`src/rtl/mc_control_sequencer.sv`:
```
// mc_control_sequencer
//   Multi-cycle control sequencer: owns the control-unit state register and
//   steps IF -> ID -> EXE -> MEM -> WB, with wait states on instruction and
//   data memory, a global stall, a HALT state left via resume, and saturating
//   retire and cycle counters.
//
// Ports
//   CLK           in   rising-edge clock
//   RST           in   asynchronous active-low reset
//   Opcode        in   instruction opcode, stable from ID onward
//   stall         in   1 freezes the state (ignored in HALT)
//   imem_ready    in   instruction fetch done, qualifies leaving IF
//   dmem_ready    in   data access done, qualifies leaving MEM
//   resume        in   leave HALT (ignored elsewhere)
//   cur_state     out  registered state (IF=0 ID=1 EXE=2 WB=3 MEM=4 HALT=5)
//   n_state       out  combinational next state (not for use as a clock)
//   halted        out  1 while in HALT
//   instr_done    out  one-cycle pulse in the first cycle after a retire
//   retired_count out  instructions retired, saturating
//   cycle_count   out  non-halted cycles, saturating
module mc_control_sequencer #(
  parameter int                  OPCODE_W = 6,
  parameter int                  CNT_W    = 32,
  parameter logic [OPCODE_W-1:0] OP_SW    = 6'b110000,
  parameter logic [OPCODE_W-1:0] OP_LW    = 6'b110001,
  parameter logic [OPCODE_W-1:0] OP_BEQ   = 6'b110100,
  parameter logic [OPCODE_W-1:0] OP_BNE   = 6'b110101,
  parameter logic [OPCODE_W-1:0] OP_BGTZ  = 6'b110110,
  parameter logic [OPCODE_W-1:0] OP_J     = 6'b111000,
  parameter logic [OPCODE_W-1:0] OP_JR    = 6'b111001,
  parameter logic [OPCODE_W-1:0] OP_JAL   = 6'b111010,
  parameter logic [OPCODE_W-1:0] OP_HALT  = 6'b111111
) (
  input  logic                CLK,
  input  logic                RST,
  input  logic [OPCODE_W-1:0] Opcode,
  input  logic                stall,
  input  logic                imem_ready,
  input  logic                dmem_ready,
  input  logic                resume,
  output logic [2:0]          cur_state,
  output logic [2:0]          n_state,
  output logic                halted,
  output logic                instr_done,
  output logic [CNT_W-1:0]    retired_count,
  output logic [CNT_W-1:0]    cycle_count
);

  typedef enum logic [2:0] {
    S_IF   = 3'b000,
    S_ID   = 3'b001,
    S_EXE  = 3'b010,
    S_WB   = 3'b011,
    S_MEM  = 3'b100,
    S_HALT = 3'b101
  } state_t;

  state_t           state_q, state_d;
  logic             advance;
  logic             retire;
  logic             instr_done_q;
  logic [CNT_W-1:0] retired_q;
  logic [CNT_W-1:0] cycle_q;

  always_comb begin
    // stall overrides the memory handshakes; HALT ignores all of them
    advance = ~stall;
    case (state_q)
      S_IF:    if (!imem_ready) advance = 1'b0;
      S_MEM:   if (!dmem_ready) advance = 1'b0;
      default: ;
    endcase

    state_d = state_q;
    case (state_q)
      S_IF:  if (advance) state_d = S_ID;
      S_ID:
        if (advance) begin
          if (Opcode == OP_J || Opcode == OP_JR) state_d = S_IF;
          else if (Opcode == OP_HALT)            state_d = S_HALT;
          else if (Opcode == OP_JAL)             state_d = S_WB;
          else                                   state_d = S_EXE;
        end
      S_EXE:
        if (advance) begin
          if (Opcode == OP_BEQ || Opcode == OP_BNE || Opcode == OP_BGTZ) state_d = S_IF;
          else if (Opcode == OP_SW || Opcode == OP_LW)                   state_d = S_MEM;
          else                                                           state_d = S_WB;
        end
      S_MEM: if (advance) state_d = (Opcode == OP_SW) ? S_IF : S_WB;
      S_WB:  if (advance) state_d = S_IF;
      S_HALT: state_d = resume ? S_IF : S_HALT;
      default: state_d = S_IF;
    endcase

    retire = advance && (state_q != S_IF) && (state_q != S_HALT) &&
             ((state_d == S_IF) || (state_d == S_HALT));
  end

  always_ff @(posedge CLK or negedge RST) begin
    if (!RST) begin
      state_q      <= S_IF;
      instr_done_q <= 1'b0;
      retired_q    <= '0;
      cycle_q      <= '0;
    end else begin
      state_q      <= state_d;
      instr_done_q <= retire;
      if (retire && !(&retired_q))
        retired_q <= retired_q + CNT_W'(1);
      if (state_q != S_HALT && !(&cycle_q))
        cycle_q <= cycle_q + CNT_W'(1);
    end
  end

  assign cur_state     = state_q;
  assign n_state       = state_d;
  assign halted        = (state_q == S_HALT);
  assign instr_done    = instr_done_q;
  assign retired_count = retired_q;
  assign cycle_count   = cycle_q;

endmodule

```
`config.mk`:
```
export PLATFORM = ihp-sg13g2
export DESIGN_NAME = mc_control_sequencer
export DESIGN_NICKNAME = d
export VERILOG_FILES = /design/src/rtl/mc_control_sequencer.sv
export SDC_FILE = /design/constraint.sdc
export NUM_CORES = 1
export LEC_CHECK = 0
export ABC_AREA = 1
export BUFFER_PORTS_ARGS = -buffer_cell sg13g2_buf_2
export CORE_ASPECT_RATIO = 0.6
export CORE_UTILIZATION = 45
export DETAILED_ROUTE_END_ITERATION = 10
export MAX_ROUTING_LAYER = Metal4
export PLACE_DENSITY = 0.69
export SYNTH_ARGS = -nofsm -noshare
export SYNTH_HDL_FRONTEND = slang
export SYNTH_SLANG_ARGS = --single-unit
```
`constraint.sdc`:
```
create_clock -name CLK -period 2.4 [get_ports CLK]
set_clock_uncertainty 0.05 [all_clocks]
set_input_delay 0.48 -clock CLK [delete_from_list [all_inputs] [get_ports CLK]]
set_output_delay 0.48 -clock CLK [all_outputs]
set_load 0.01 [all_outputs]
```
`ihp-sg13g2_excerpts/config.mk`:
```
# Excerpt of ihp-sg13g2/config.mk
# A value set with ?= is a default, which the design's own settings replace.
export DONT_USE_CELLS += \
sg13g2_lgcp_1 \
sg13g2_sighold \
sg13g2_slgcp_1 \
sg13g2_dfrbp_2
export CORE_MARGIN ?= 17.5
export PLACE_DENSITY ?= 0.65
export MIN_ROUTING_LAYER    ?= Metal2
export MAX_ROUTING_LAYER    ?= Metal5
```
`ihp-sg13g2_excerpts/tech.lef`:
```
# Excerpt of ihp-sg13g2/lef/sg13g2_tech.lef
LAYER Metal2
  TYPE ROUTING ;
  DIRECTION VERTICAL ;
  PITCH 0.48 ;
  WIDTH 0.20 ;
END Metal2
LAYER Metal3
  TYPE ROUTING ;
  DIRECTION HORIZONTAL ;
  PITCH 0.42 ;
  WIDTH 0.20 ;
END Metal3
LAYER Metal4
  TYPE ROUTING ;
  DIRECTION VERTICAL ;
  PITCH 0.48 ;
  WIDTH 0.20 ;
END Metal4
LAYER Metal5
  TYPE ROUTING ;
  DIRECTION HORIZONTAL ;
  PITCH 0.42 ;
  WIDTH 0.20 ;
END Metal5
# Excerpt of ihp-sg13g2/lef/sg13g2_stdcell.lef
SITE CoreSite
  CLASS CORE ;
  SIZE 0.48 BY 3.78 ;
END CoreSite
```
`ihp-sg13g2_excerpts/setRC.tcl`:
```
# Excerpt of ihp-sg13g2/setRC.tcl
# Resistance in kohm and capacitance in pF, per um of wire. Final timing uses extracted values instead.
set_layer_rc -layer Metal2 -resistance 2.53519E-03 -capacitance 1.69121E-04
set_layer_rc -layer Metal3 -resistance 1.54329E-03 -capacitance 1.82832E-04
set_layer_rc -layer Metal4 -resistance 6.31424E-04 -capacitance 1.66454E-04
set_layer_rc -layer Metal5 -resistance 6.84051E-04 -capacitance 8.57431E-05
set_wire_rc -signal -resistance 2.07259E-03 -capacitance 1.73072E-04
set_wire_rc -clock -resistance 2.48603E-03 -capacitance 1.44812E-04
```
`ihp-sg13g2_excerpts/cells.lib`:
```
/* An excerpt, not the whole library; the values are those that the flow read. Cells: for some kinds
   of gate, the type with the most total area after synthesis of run 1. It also covers part of the
   worst setup path after layout of run 1. Some of that path's arcs have their delay table, with
   only the index points near the path's slews and loads. Everything else is left out. */
/* ihp-sg13g2/lib/sg13g2_stdcell_typ_1p20V_25C.lib */
library (sg13g2_stdcell_typ_1p20V_25C) {
  delay_model : table_lookup;
  capacitive_load_unit (1,pf);
  leakage_power_unit : "1pW";
  time_unit : "1ns";
  voltage_unit : "1V";
  nom_temperature : 25;
  nom_voltage : 1.2;
  operating_conditions (sg13g2_stdcell_typ_1p20V_25C) {
    process : 1;
    temperature : 25;
    voltage : 1.2;
  }
  lu_table_template (TIMING_DELAY_7x7ds1) {
    variable_1 : input_net_transition;
    variable_2 : total_output_net_capacitance;
  }
  cell (sg13g2_buf_1) {
    area : 7.2576;
    pin (X) {
      direction : "output";
      function : "A";
      timing () {
        related_pin : "A";
        timing_sense : positive_unate;
        timing_type : combinational;
        cell_rise (TIMING_DELAY_7x7ds1) {
          index_1 ("0.0186, 0.0966, 0.174");
          index_2 ("0.001, 0.0234, 0.039");
          values ( \
            "0.0497009, 0.115315, 0.158891", \
            "0.0829743, 0.149228, 0.192875", \
            "0.103788, 0.170779, 0.214343" \
          );
        }
      }
    }
    pin (A) {
      direction : "input";
      capacitance : 0.00226339;
      rise_capacitance : 0.00229273;
      fall_capacitance : 0.00223405;
    }
  }
  cell (sg13g2_dfrbpq_1) {
    area : 48.9888;
    cell_leakage_power : 510.516;
    pin (Q) {
      direction : "output";
      function : "IQ";
    }
    pin (CLK) {
      direction : "input";
      capacitance : 0.00276968;
      rise_capacitance : 0.00296935;
      fall_capacitance : 0.00253673;
    }
    pin (D) {
      direction : "input";
      capacitance : 0.00141962;
      rise_capacitance : 0.00140953;
      fall_capacitance : 0.00142972;
    }
    pin (RESET_B) {
      direction : "input";
      capacitance : 0.00508666;
      rise_capacitance : 0.00509659;
      fall_capacitance : 0.00507838;
    }
    ff (IQ,IQN) {
      clear : "RESET_B'";
      clocked_on : "CLK";
      next_state : "D";
    }
  }
  cell (sg13g2_dfrbpq_2) {
    area : 50.8032;
    pin (Q) {
      direction : "output";
      function : "IQ";
      timing () {
        related_pin : "CLK";
        timing_sense : non_unate;
        timing_type : rising_edge;
        cell_rise (TIMING_DELAY_7x7ds1) {
          index_1 ("0.0186, 0.0966, 0.174");
          index_2 ("0.001, 0.0468");
          values ( \
            "0.167479, 0.239245", \
            "0.205028, 0.276785", \
            "0.230715, 0.302456" \
          );
        }
      }
    }
    pin (CLK) {
      direction : "input";
      capacitance : 0.00277906;
      rise_capacitance : 0.00297907;
      fall_capacitance : 0.00254571;
    }
    pin (D) {
      direction : "input";
      capacitance : 0.00142328;
      rise_capacitance : 0.00141333;
      fall_capacitance : 0.00143324;
    }
    pin (RESET_B) {
      direction : "input";
      capacitance : 0.00513072;
      rise_capacitance : 0.00514108;
      fall_capacitance : 0.00512209;
    }
    ff (IQ,IQN) {
      clear : "RESET_B'";
      clocked_on : "CLK";
      next_state : "D";
    }
  }
  cell (sg13g2_inv_1) {
    area : 5.4432;
    cell_leakage_power : 63.0032;
    pin (Y) {
      direction : "output";
      function : "!(A)";
    }
    pin (A) {
      direction : "input";
      capacitance : 0.00286745;
      rise_capacitance : 0.0029192;
      fall_capacitance : 0.00281571;
    }
  }
  cell (sg13g2_nand2_1) {
    area : 7.2576;
    cell_leakage_power : 81.2456;
    pin (Y) {
      direction : "output";
      function : "!(A*B)";
    }
    pin (A) {
      direction : "input";
      capacitance : 0.00288593;
      rise_capacitance : 0.00292764;
      fall_capacitance : 0.00284422;
    }
    pin (B) {
      direction : "input";
      capacitance : 0.00297812;
      rise_capacitance : 0.00309603;
      fall_capacitance : 0.0028602;
    }
  }
  cell (sg13g2_nand4_1) {
    area : 10.8864;
    pin (Y) {
      direction : "output";
      function : "!(A*B*C*D)";
      timing () {
        related_pin : "A";
        timing_sense : negative_unate;
        timing_type : combinational;
        cell_fall (TIMING_DELAY_7x7ds1) {
          index_1 ("0.0186, 0.0966, 0.174");
          index_2 ("0.001, 0.0234");
          values ( \
            "0.0571422, 0.23621", \
            "0.0832838, 0.269501", \
            "0.101703, 0.302745" \
          );
        }
      }
    }
    pin (A) {
      direction : "input";
      capacitance : 0.00287103;
      rise_capacitance : 0.00290247;
      fall_capacitance : 0.00283958;
    }
    pin (B) {
      direction : "input";
      capacitance : 0.00301034;
      rise_capacitance : 0.00310698;
      fall_capacitance : 0.00291369;
    }
    pin (C) {
      direction : "input";
      capacitance : 0.00302907;
      rise_capacitance : 0.00313842;
      fall_capacitance : 0.00291972;
    }
    pin (D) {
      direction : "input";
      capacitance : 0.00299934;
      rise_capacitance : 0.00312127;
      fall_capacitance : 0.00287742;
    }
  }
  cell (sg13g2_nor2_2) {
    area : 10.8864;
    pin (Y) {
      direction : "output";
      function : "!(A+B)";
      timing () {
        related_pin : "B";
        timing_sense : negative_unate;
        timing_type : combinational;
        cell_rise (TIMING_DELAY_7x7ds1) {
          index_1 ("0.0966, 0.174");
          index_2 ("0.001, 0.0234, 0.039");
          values ( \
            "0.0515849, 0.133242, 0.179925", \
            "0.062146, 0.161613, 0.212425" \
          );
        }
      }
    }
    pin (A) {
      direction : "input";
      capacitance : 0.00580332;
      rise_capacitance : 0.0057576;
      fall_capacitance : 0.00584904;
    }
    pin (B) {
      direction : "input";
      capacitance : 0.00560432;
      rise_capacitance : 0.00575112;
      fall_capacitance : 0.00545751;
    }
  }
  cell (sg13g2_nor3_2) {
    area : 16.3296;
    pin (Y) {
      direction : "output";
      function : "!(A+B+C)";
      timing () {
        related_pin : "B";
        timing_sense : negative_unate;
        timing_type : combinational;
        cell_rise (TIMING_DELAY_7x7ds1) {
          index_1 ("0.0966, 0.174, 0.3294");
          index_2 ("0.001, 0.0468, 0.078");
          values ( \
            "0.0892436, 0.298488, 0.43628", \
            "0.103805, 0.324675, 0.46273", \
            "0.121817, 0.374676, 0.516109" \
          );
        }
      }
    }
    pin (A) {
      direction : "input";
      capacitance : 0.00575969;
      rise_capacitance : 0.00569391;
      fall_capacitance : 0.00582547;
    }
    pin (B) {
      direction : "input";
      capacitance : 0.0057518;
      rise_capacitance : 0.00575015;
      fall_capacitance : 0.00575344;
    }
    pin (C) {
      direction : "input";
      capacitance : 0.00557185;
      rise_capacitance : 0.00574315;
      fall_capacitance : 0.00540054;
    }
  }
  cell (sg13g2_o21ai_1) {
    area : 9.072;
    cell_leakage_power : 126.64;
    pin (Y) {
      direction : "output";
      function : "!((A1+A2)*B1)";
    }
    pin (A1) {
      direction : "input";
      capacitance : 0.00337155;
      rise_capacitance : 0.00346418;
      fall_capacitance : 0.00327892;
    }
    pin (A2) {
      direction : "input";
      capacitance : 0.0033406;
      rise_capacitance : 0.00352754;
      fall_capacitance : 0.00315366;
    }
    pin (B1) {
      direction : "input";
      capacitance : 0.00320963;
      rise_capacitance : 0.00329962;
      fall_capacitance : 0.00311964;
    }
  }
  cell (sg13g2_xnor2_1) {
    area : 14.5152;
    cell_leakage_power : 194.767;
    pin (Y) {
      direction : "output";
      function : "!(A^B)";
    }
    pin (A) {
      direction : "input";
      capacitance : 0.00562179;
      rise_capacitance : 0.00565498;
      fall_capacitance : 0.0055886;
    }
    pin (B) {
      direction : "input";
      capacitance : 0.00508831;
      rise_capacitance : 0.00510961;
      fall_capacitance : 0.00506701;
    }
  }
}
```
* Use of the excerpt's cells after synthesis of run 1
** Cells by type
- dfrbpq_1 :: number 68, total area 3331.2 um^2
- xnor2_1 :: number 43, total area 624.2 um^2
- nand2_1 :: number 49, total area 355.6 um^2
- inv_1 :: number 53, total area 288.5 um^2
- o21ai_1 :: number 22, total area 199.6 um^2
- nand4_1 :: number 10, total area 108.9 um^2
- nor3_2 :: number 4, total area 65.3 um^2
- nor2_2 :: number 2, total area 21.8 um^2
- buf_1 :: number 1, total area 7.3 um^2
- types not in the excerpt (19) :: number 119, total area 1175.7 um^2
- total :: number 371, total area 6178.0 um^2

* Cell delays on the worst setup path of the routed design of run 1
With extracted wires. A load is pins plus wire; the timer also models wire resistance, so a delay can differ from the table's value at that load.
** Launch
- Kind :: reg2reg
- Clock arrival at the launching flip-flop :: 0.2890 ns
** Arcs
- dfrbpq_2 :: timing arc CLK->Q, transitions rise->rise, wire delay to the input 0.0000 ns, slew at the input 0.0274 ns, fanout 3, load 0.0158 pF, cell delay 0.1949 ns
- nand2_2 :: timing arc A->Y, transitions rise->fall, wire delay to the input 0.0001 ns, slew at the input 0.0451 ns, fanout 3, load 0.0127 pF, cell delay 0.0624 ns
- nor3_2 :: timing arc A->Y, transitions fall->rise, wire delay to the input 0.0001 ns, slew at the input 0.0520 ns, fanout 3, load 0.0110 pF, cell delay 0.1254 ns
- nand4_1 :: timing arc A->Y, transitions rise->fall, wire delay to the input 0.0001 ns, slew at the input 0.1026 ns, fanout 2, load 0.0148 pF, cell delay 0.2004 ns
- nor3_2 :: timing arc B->Y, transitions fall->rise, wire delay to the input 0.0002 ns, slew at the input 0.1960 ns, fanout 2, load 0.0094 pF, cell delay 0.1475 ns
- nand4_1 :: timing arc A->Y, transitions rise->fall, wire delay to the input 0.0001 ns, slew at the input 0.1098 ns, fanout 2, load 0.0113 pF, cell delay 0.1730 ns
- nor3_2 :: timing arc B->Y, transitions fall->rise, wire delay to the input 0.0002 ns, slew at the input 0.1612 ns, fanout 2, load 0.0077 pF, cell delay 0.1336 ns
- nand4_1 :: timing arc A->Y, transitions rise->fall, wire delay to the input 0.0000 ns, slew at the input 0.0968 ns, fanout 1, load 0.0086 pF, cell delay 0.1466 ns
- nor3_2 :: timing arc A->Y, transitions fall->rise, wire delay to the input 0.0001 ns, slew at the input 0.1333 ns, fanout 1, load 0.0064 pF, cell delay 0.1268 ns
- nand4_1 :: timing arc A->Y, transitions rise->fall, wire delay to the input 0.0001 ns, slew at the input 0.0815 ns, fanout 1, load 0.0082 pF, cell delay 0.1380 ns
- nor3_2 :: timing arc A->Y, transitions fall->rise, wire delay to the input 0.0001 ns, slew at the input 0.1300 ns, fanout 3, load 0.0127 pF, cell delay 0.1550 ns
- buf_1 :: timing arc A->X, transitions rise->rise, wire delay to the input 0.0001 ns, slew at the input 0.1162 ns, fanout 2, load 0.0088 pF, cell delay 0.1112 ns
- buf_1 :: timing arc A->X, transitions rise->rise, wire delay to the input 0.0001 ns, slew at the input 0.0469 ns, fanout 1, load 0.0035 pF, cell delay 0.0692 ns
- nand3_1 :: timing arc A->Y, transitions rise->fall, wire delay to the input 0.0000 ns, slew at the input 0.0253 ns, fanout 3, load 0.0156 pF, cell delay 0.1354 ns
- nor2_2 :: timing arc B->Y, transitions fall->rise, wire delay to the input 0.0002 ns, slew at the input 0.1508 ns, fanout 3, load 0.0122 pF, cell delay 0.1059 ns
- nand3_1 :: timing arc A->Y, transitions rise->fall, wire delay to the input 0.0001 ns, slew at the input 0.0862 ns, fanout 2, load 0.0080 pF, cell delay 0.1115 ns
- nor2b_2 :: timing arc B_N->Y, transitions fall->fall, wire delay to the input 0.0001 ns, slew at the input 0.0950 ns, fanout 1, load 0.0026 pF, cell delay 0.1081 ns
** End of the path
- Data arrival time :: 2.5357 ns
- Data required time :: 2.5265 ns
- Slack :: -0.0092 ns

==> impl_metrics.ini, run 1 <==
[timing]
setup_slack_ns = -0.00918
grt_setup_unrepaired = yes
final_max_slew_viol_count = 0
fin_crit_ns = 2.41
max-slew-margin-rel_pct = 87.1
tns_ns = -0.0126
period_share_pct = 100
tightest_slew_ns = 0.323
hold_violations = 0
setup_viol = 3
timing.hold.ws_ns = 0.238
drv_fanout = 1
clock.fmax_mhz = 415

[critical_path]
critPathCapture = retired_count[29]
r2r_start = retired_count[1]
cp_max_fo = 3
reg2reg_slack_ns = -0.009
cp_data_required_time_ns = 2.53
start_kind = flip-flop
end_kind = flip-flop
startpoint = retired_count[1]
rr_worst_depth = 16
r2r_end = retired_count[29]
cp.arrival_ns = 2.54
critical_path_class = flip-flop to flip-flop

[detailed_routing]
top_layer = Metal4
wl_metal2_um = 6070
wl_metal4_um = 138
antenna_left = 0
drt_iter0_markers = 109
drc = 0
wl_um = 11900
dr.pass1.iters = 4
via_per_inst = 5.51
wl_per_cell_um = 23.1
num_vias = 2843
dr_wl_metal3_um = 5690

[pwr]
p_leak_uw = 0.370
peakVddDrop_mv = 8.85
power_uw = 3730
power_density_nw_per_um2 = 461

[yosys]
yosysWarningCount = 1
ys_ff_latch = 68
yosysTopAreaCell = dfrbpq_1
synth_top_cells_by_area = dfrbpq_1 (54%), xnor2_1 (10%), nand2_1 (5.8%)
ys_types = 28
synthCells = 371
synth_top_area_share_pct = 53.9
ys_seq_area_share_pct = 53.9
syn_avg_cell_area_sq_um = 16.7
synth_fp_nets = 383
syn-cell-area_sq_um = 6180

[placement]
pre_cts_slack_ns = -0.0502
gp_congestion = 0.599
port_buffers = 83
dpl.hpwl_um = 9330

[die]
num_tap_cells = 0
die_w_um = 186
core_sq_um = 13100
die_area_sq_um = 23400
die_h_um = 126
start_util_pct = 47.1
ioPinCount = 84
num_rows = 23

[global_route]
grt_antenna_before_repair = 0
grtUsageTotal_pct = 9.57
grt.overflow.total = 0
grt_pass1_vias = 2943
grt_pass1_wl_um = 18300
grt_max_degree = 17

[min_path]
worstHoldPathType = flip-flop to flip-flop

[status]
status = finished with violations
failed_checks = fanout limit, setup timing

[flow_run]
max_cap_viol_count = 0

[final_layout]
drive_gt1_share_pct = 27.5
post-route-util_pct = 61.7
syn_to_final_growth_pct = 30.9
fin_nets = 518
antenna_cells = 0

[clock_network]
hold_buffers = 0
clock_sinks = 68
cts_tree = built
clock_path_buffers = 2
clk_pin_slew_worst_paths_ns = 0.03
clk_latency_ns = 0.29
cts_root_buf = buf_8
numCtsBuffers = 17
htreeDepth = 4
[timing repair]
item | CTS | global route
endpoints found under the hold margin | 0 | 0
endpoints found under the setup margin | 18 | 31
setup buffers | 2 | 15
gates resized for setup | 0 | 32
pin swaps | 0 | 8
[synthesized netlist by cell type]
cell / n
a21o_1: 2
a21oi_1: 13
a22oi_1: 1
and2_1: 3
and3_1: 1
buf_1: 1
buf_2: 1
buf_4: 2
buf_8: 2
dfrbpq_1: 68
inv_1: 53
inv_2: 1
nand2_1: 49
nand2_2: 4
nand2b_1: 2
nand2b_2: 1
nand3_1: 24
nand4_1: 10
nor2_1: 18
nor2_2: 2
nor2b_1: 11
nor2b_2: 2
nor3_1: 15
nor3_2: 4
nor4_1: 8
o21ai_1: 22
xnor2_1: 43
xor2_1: 8
[flip-flops by register name (all words and copies together), names as in the netlist]
register / count
cycle_count: 32
retired_count: 32
cur_state: 3
instr_done: 1
[how the worst min path moves through the flow]
stage	startpoint	end	depth (start not counted)
CTS	retired_count[12]	retired_count[12]	1
global placement	cycle_count[2]	cycle_count[2]	1
detailed placement	retired_count[12]	retired_count[12]	1
floorplan	retired_count[7]	retired_count[7]	1
global route	retired_count[3]	retired_count[3]	1
finish	retired_count[12]	retired_count[12]	1
[worst max-delay path, cell delays in order (launching register included)]
cell and delay (ns):
dfrbpq_2 0.19, nand2_2 0.06, nor3_2 0.13, nand4_1 0.20
nor3_2 0.15, nand4_1 0.17, nor3_2 0.13, nand4_1 0.15
nor3_2 0.13, nand4_1 0.14, nor3_2 0.16, buf_1 0.11
buf_1 0.07, nand3_1 0.14, nor2_2 0.11, nand3_1 0.11
nor2b_2 0.11
[layout make-up]
class	instances	area [sq um]
fill	663	5020
clock buffer	17	749
sequential	68	3340
multi-input combinational	243	2500
timing repair buffer	122	1140
clock inverter	12	65.3
inverter	54	296
[cells in the final DEF (no fill, tap or decap), drive strengths merged, types with 2 or more instances in the layout]
cell type / Yosys / routed
a21o: 2 / 2
inv: 54 / 66
o21ai: 22 / 22
xnor2: 43 / 43
nor3: 19 / 19
nand4: 10 / 10
dfrbpq: 68 / 68
nand2b: 3 / 3
nand3: 24 / 24
buf: 6 / 139
xor2: 8 / 8
and2: 3 / 3
nor4: 8 / 8
nor2b: 13 / 13
a21oi: 13 / 13
nor2: 20 / 20
nand2: 53 / 53
[per-stage QoR]
stage | area [sq um] | instances
global route | 8090 | 516
floorplan | 6180 | 371
global placement | 7010 | 470
detailed placement | 7010 | 470
CTS | 7840 | 501
finish | 8090 | 516
[metal layers]
layer | vias to the layer above | track usage [%]
Metal4 | 0 | 0
Metal1 | 1541 | -
Metal5 | - | -
Metal2 | 1270 | 15.4
Metal3 | 32 | 12.5
[power by group]
part	total, uW	internal, uW	switching (uW)
logic	536	242	294
clock network	1420	1010	407
registers	1770	1710	67.7
[kinds of logic (layout without fill, tap and decap cells)]
group	count (synthesis)	after routing	share of synthesized area (%)
xor gates and xnor gates	51	51	12.0
DFF	68	68	53.9
and+or+nand+nor	154	154	22.1
AOI/OAI and AO/OA	38	38	5.73
buffers and inverters	60	205	6.28
Note: power is estimated with default switching activity, not from simulation.
==> run 2: changes to the inputs <==
--- a/config.mk
+++ b/config.mk
@@ -12,6 +12,7 @@
 export DETAILED_ROUTE_END_ITERATION = 10
 export MAX_ROUTING_LAYER = Metal4
 export PLACE_DENSITY = 0.69
+export RECOVER_POWER = 25
 export SYNTH_ARGS = -nofsm -noshare
 export SYNTH_HDL_FRONTEND = slang
 export SYNTH_SLANG_ARGS = --single-unit
==> impl_metrics.ini, run 2 (synthesized netlist as in run 1, its figures left out) <==
[critical_path]
end_kind = flip-flop
r2r_start = retired_count[1]
cpMostUsedCell = nor3_2
start_kind = flip-flop
crit_family = simple AND/OR/NAND/NOR gates
critical_path_class = flip-flop to flip-flop
rr_worst_depth = 16
cp_num_buf_inv = 2
cp_max_fo = 3
cp.arrival_ns = 2.53
cp_cell_sequence = nand2_2, nor3_2, nand4_1, nor3_2, nand4_1, nor3_2, nand4_1, nor3_2, nand4_1, nor3_2, buf_1, buf_1, nand3_1, nor2_2, nand3_1, nor2b_2
slowest_delay_ns = 0.20
reg2reg_slack_ns = -0.008
cpMaxStageDelayCell = nand4_1
cp_data_required_time_ns = 2.53
r2r_end = retired_count[29]

[die]
start_util_pct = 47.1
die_h_um = 126
ioPinCount = 84
die_w_um = 186
core_sq_um = 13100
num_tap_cells = 0
die_area_sq_um = 23400
num_rows = 23

[detailed_routing]
dr.pass1.iters = 4
drt_iter0_markers = 108
drc = 0
antenna_left = 0
wl_um = 11900
num_vias = 2839
wl_per_cell_um = 23.0
via_per_inst = 5.50

[min_path]
worstHoldPathType = flip-flop to flip-flop
min_from = retired_count[12]
hold_end = retired_count[12]
whs_path_depth = 1

[final_layout]
final_cells = 516
fin_nets = 518
post-route-util_pct = 61.7
antenna_cells = 0
drive_gt1_share_pct = 26.9
layout_commonest_cell = buf_2
final_cell_mix = buf_2 (87), inv_1 (65), dfrbpq_1 (64), xnor2_1 (43), nand2_1 (41)
syn_to_final_growth_pct = 30.8

[pwr]
p_leak_uw = 0.370
power_density_nw_per_um2 = 461
peakVddDrop_mv = 8.85
power_uw = 3730

[timing]
tns_ns = -0.00956
final_max_slew_viol_count = 0
clock.fmax_mhz = 415
tightest_slew_ns = 0.323
grt_setup_unrepaired = yes
drv_fanout = 1
max-slew-margin-rel_pct = 87.1
setup_viol = 2
fin_crit_ns = 2.41
hold_violations = 0
period_share_pct = 100
setup_slack_ns = -0.00777

[global_route]
grt_antenna_before_repair = 0
grtUsageTotal_pct = 9.57
busiest_layer = Metal2
grt_max_degree = 17
use_metal4_pct = 0
grt.overflow.total = 0
grt_pass1_wl_um = 18300
grt_util_metal2_pct = 15.4
gr-usage-metal3_pct = 12.5
grt_pass1_vias = 2943

[placement]
dp.cells = 470
dpl.hpwl_um = 9330
gp_congestion = 0.599
port_buffers = 83

[clock_network]
clock_sinks = 68
cts_root_buf = buf_8
clock_path_buffers = 2
cts_tree = built
clk_pin_slew_worst_paths_ns = 0.03
hold_buffers = 0
numCtsBuffers = 17
clk_latency_ns = 0.29
htreeDepth = 4

[status]
failed_checks = fanout limit, setup timing
status = finished with violations

[flow_run]
max_cap_viol_count = 0
==> run 2: final cells by class <==
type	instances	area, sq um
clock buffers	17	749
inverters	54	296
multi-input cells	243	2500
fillers	665	5020
clock inverters	12	65.3
flip-flops and latches	68	3340
repair buffers	122	1130
==> run 2: repair_timing <==
action,4_1_cts,5_1_grt
setup buffers,2,15
pin swaps,0,8
resized for setup,0,32
endpoints found under the setup margin,18,31
==> run 2: per-stage QoR <==
step | hold slack [ns] | setup WS [ns] | area [sq um]
floorplan | 0.245 | 0.358 | 6180
global route | 0.256 | -0.204 | 8080
CTS | 0.242 | 0.0106 | 7840
finish | 0.238 | -0.00777 | 8080
detailed placement | 0.235 | -0.0502 | 7010
global placement | 0.231 | 0.132 | 7010
==> run 2: routing by layer <==
metal | vias to the layer above | wire length (um)
Metal2 | 1264 | 6070
Metal4 | 0 | 135
Metal5 | - | 0
Metal3 | 33 | 5680
Metal1 | 1542 | -
==> run 2: worst max path at each step <==
stage | from | end | slack (ns) | cells past startpoint
6_report | retired_count[1] | retired_count[29] | -0.008 | 16
5_1_grt | retired_count[1] | retired_count[29] | -0.20 | 16
4_1_cts | retired_count[1] | retired_count[0] | 0.01 | 15
3_5_place_dp | retired_count[1] | retired_count[29] | -0.05 | 15
3_3_place_gp | retired_count[1] | retired_count[29] | 0.13 | 15
2_1_floorplan | retired_count[0] | retired_count[25] | 0.36 | 18
==> run 2: where the power goes <==
group	internal, uW	switching, uW
sequential	1710	67.7
combinational	242	293
clock	1010	407
total	2960	768
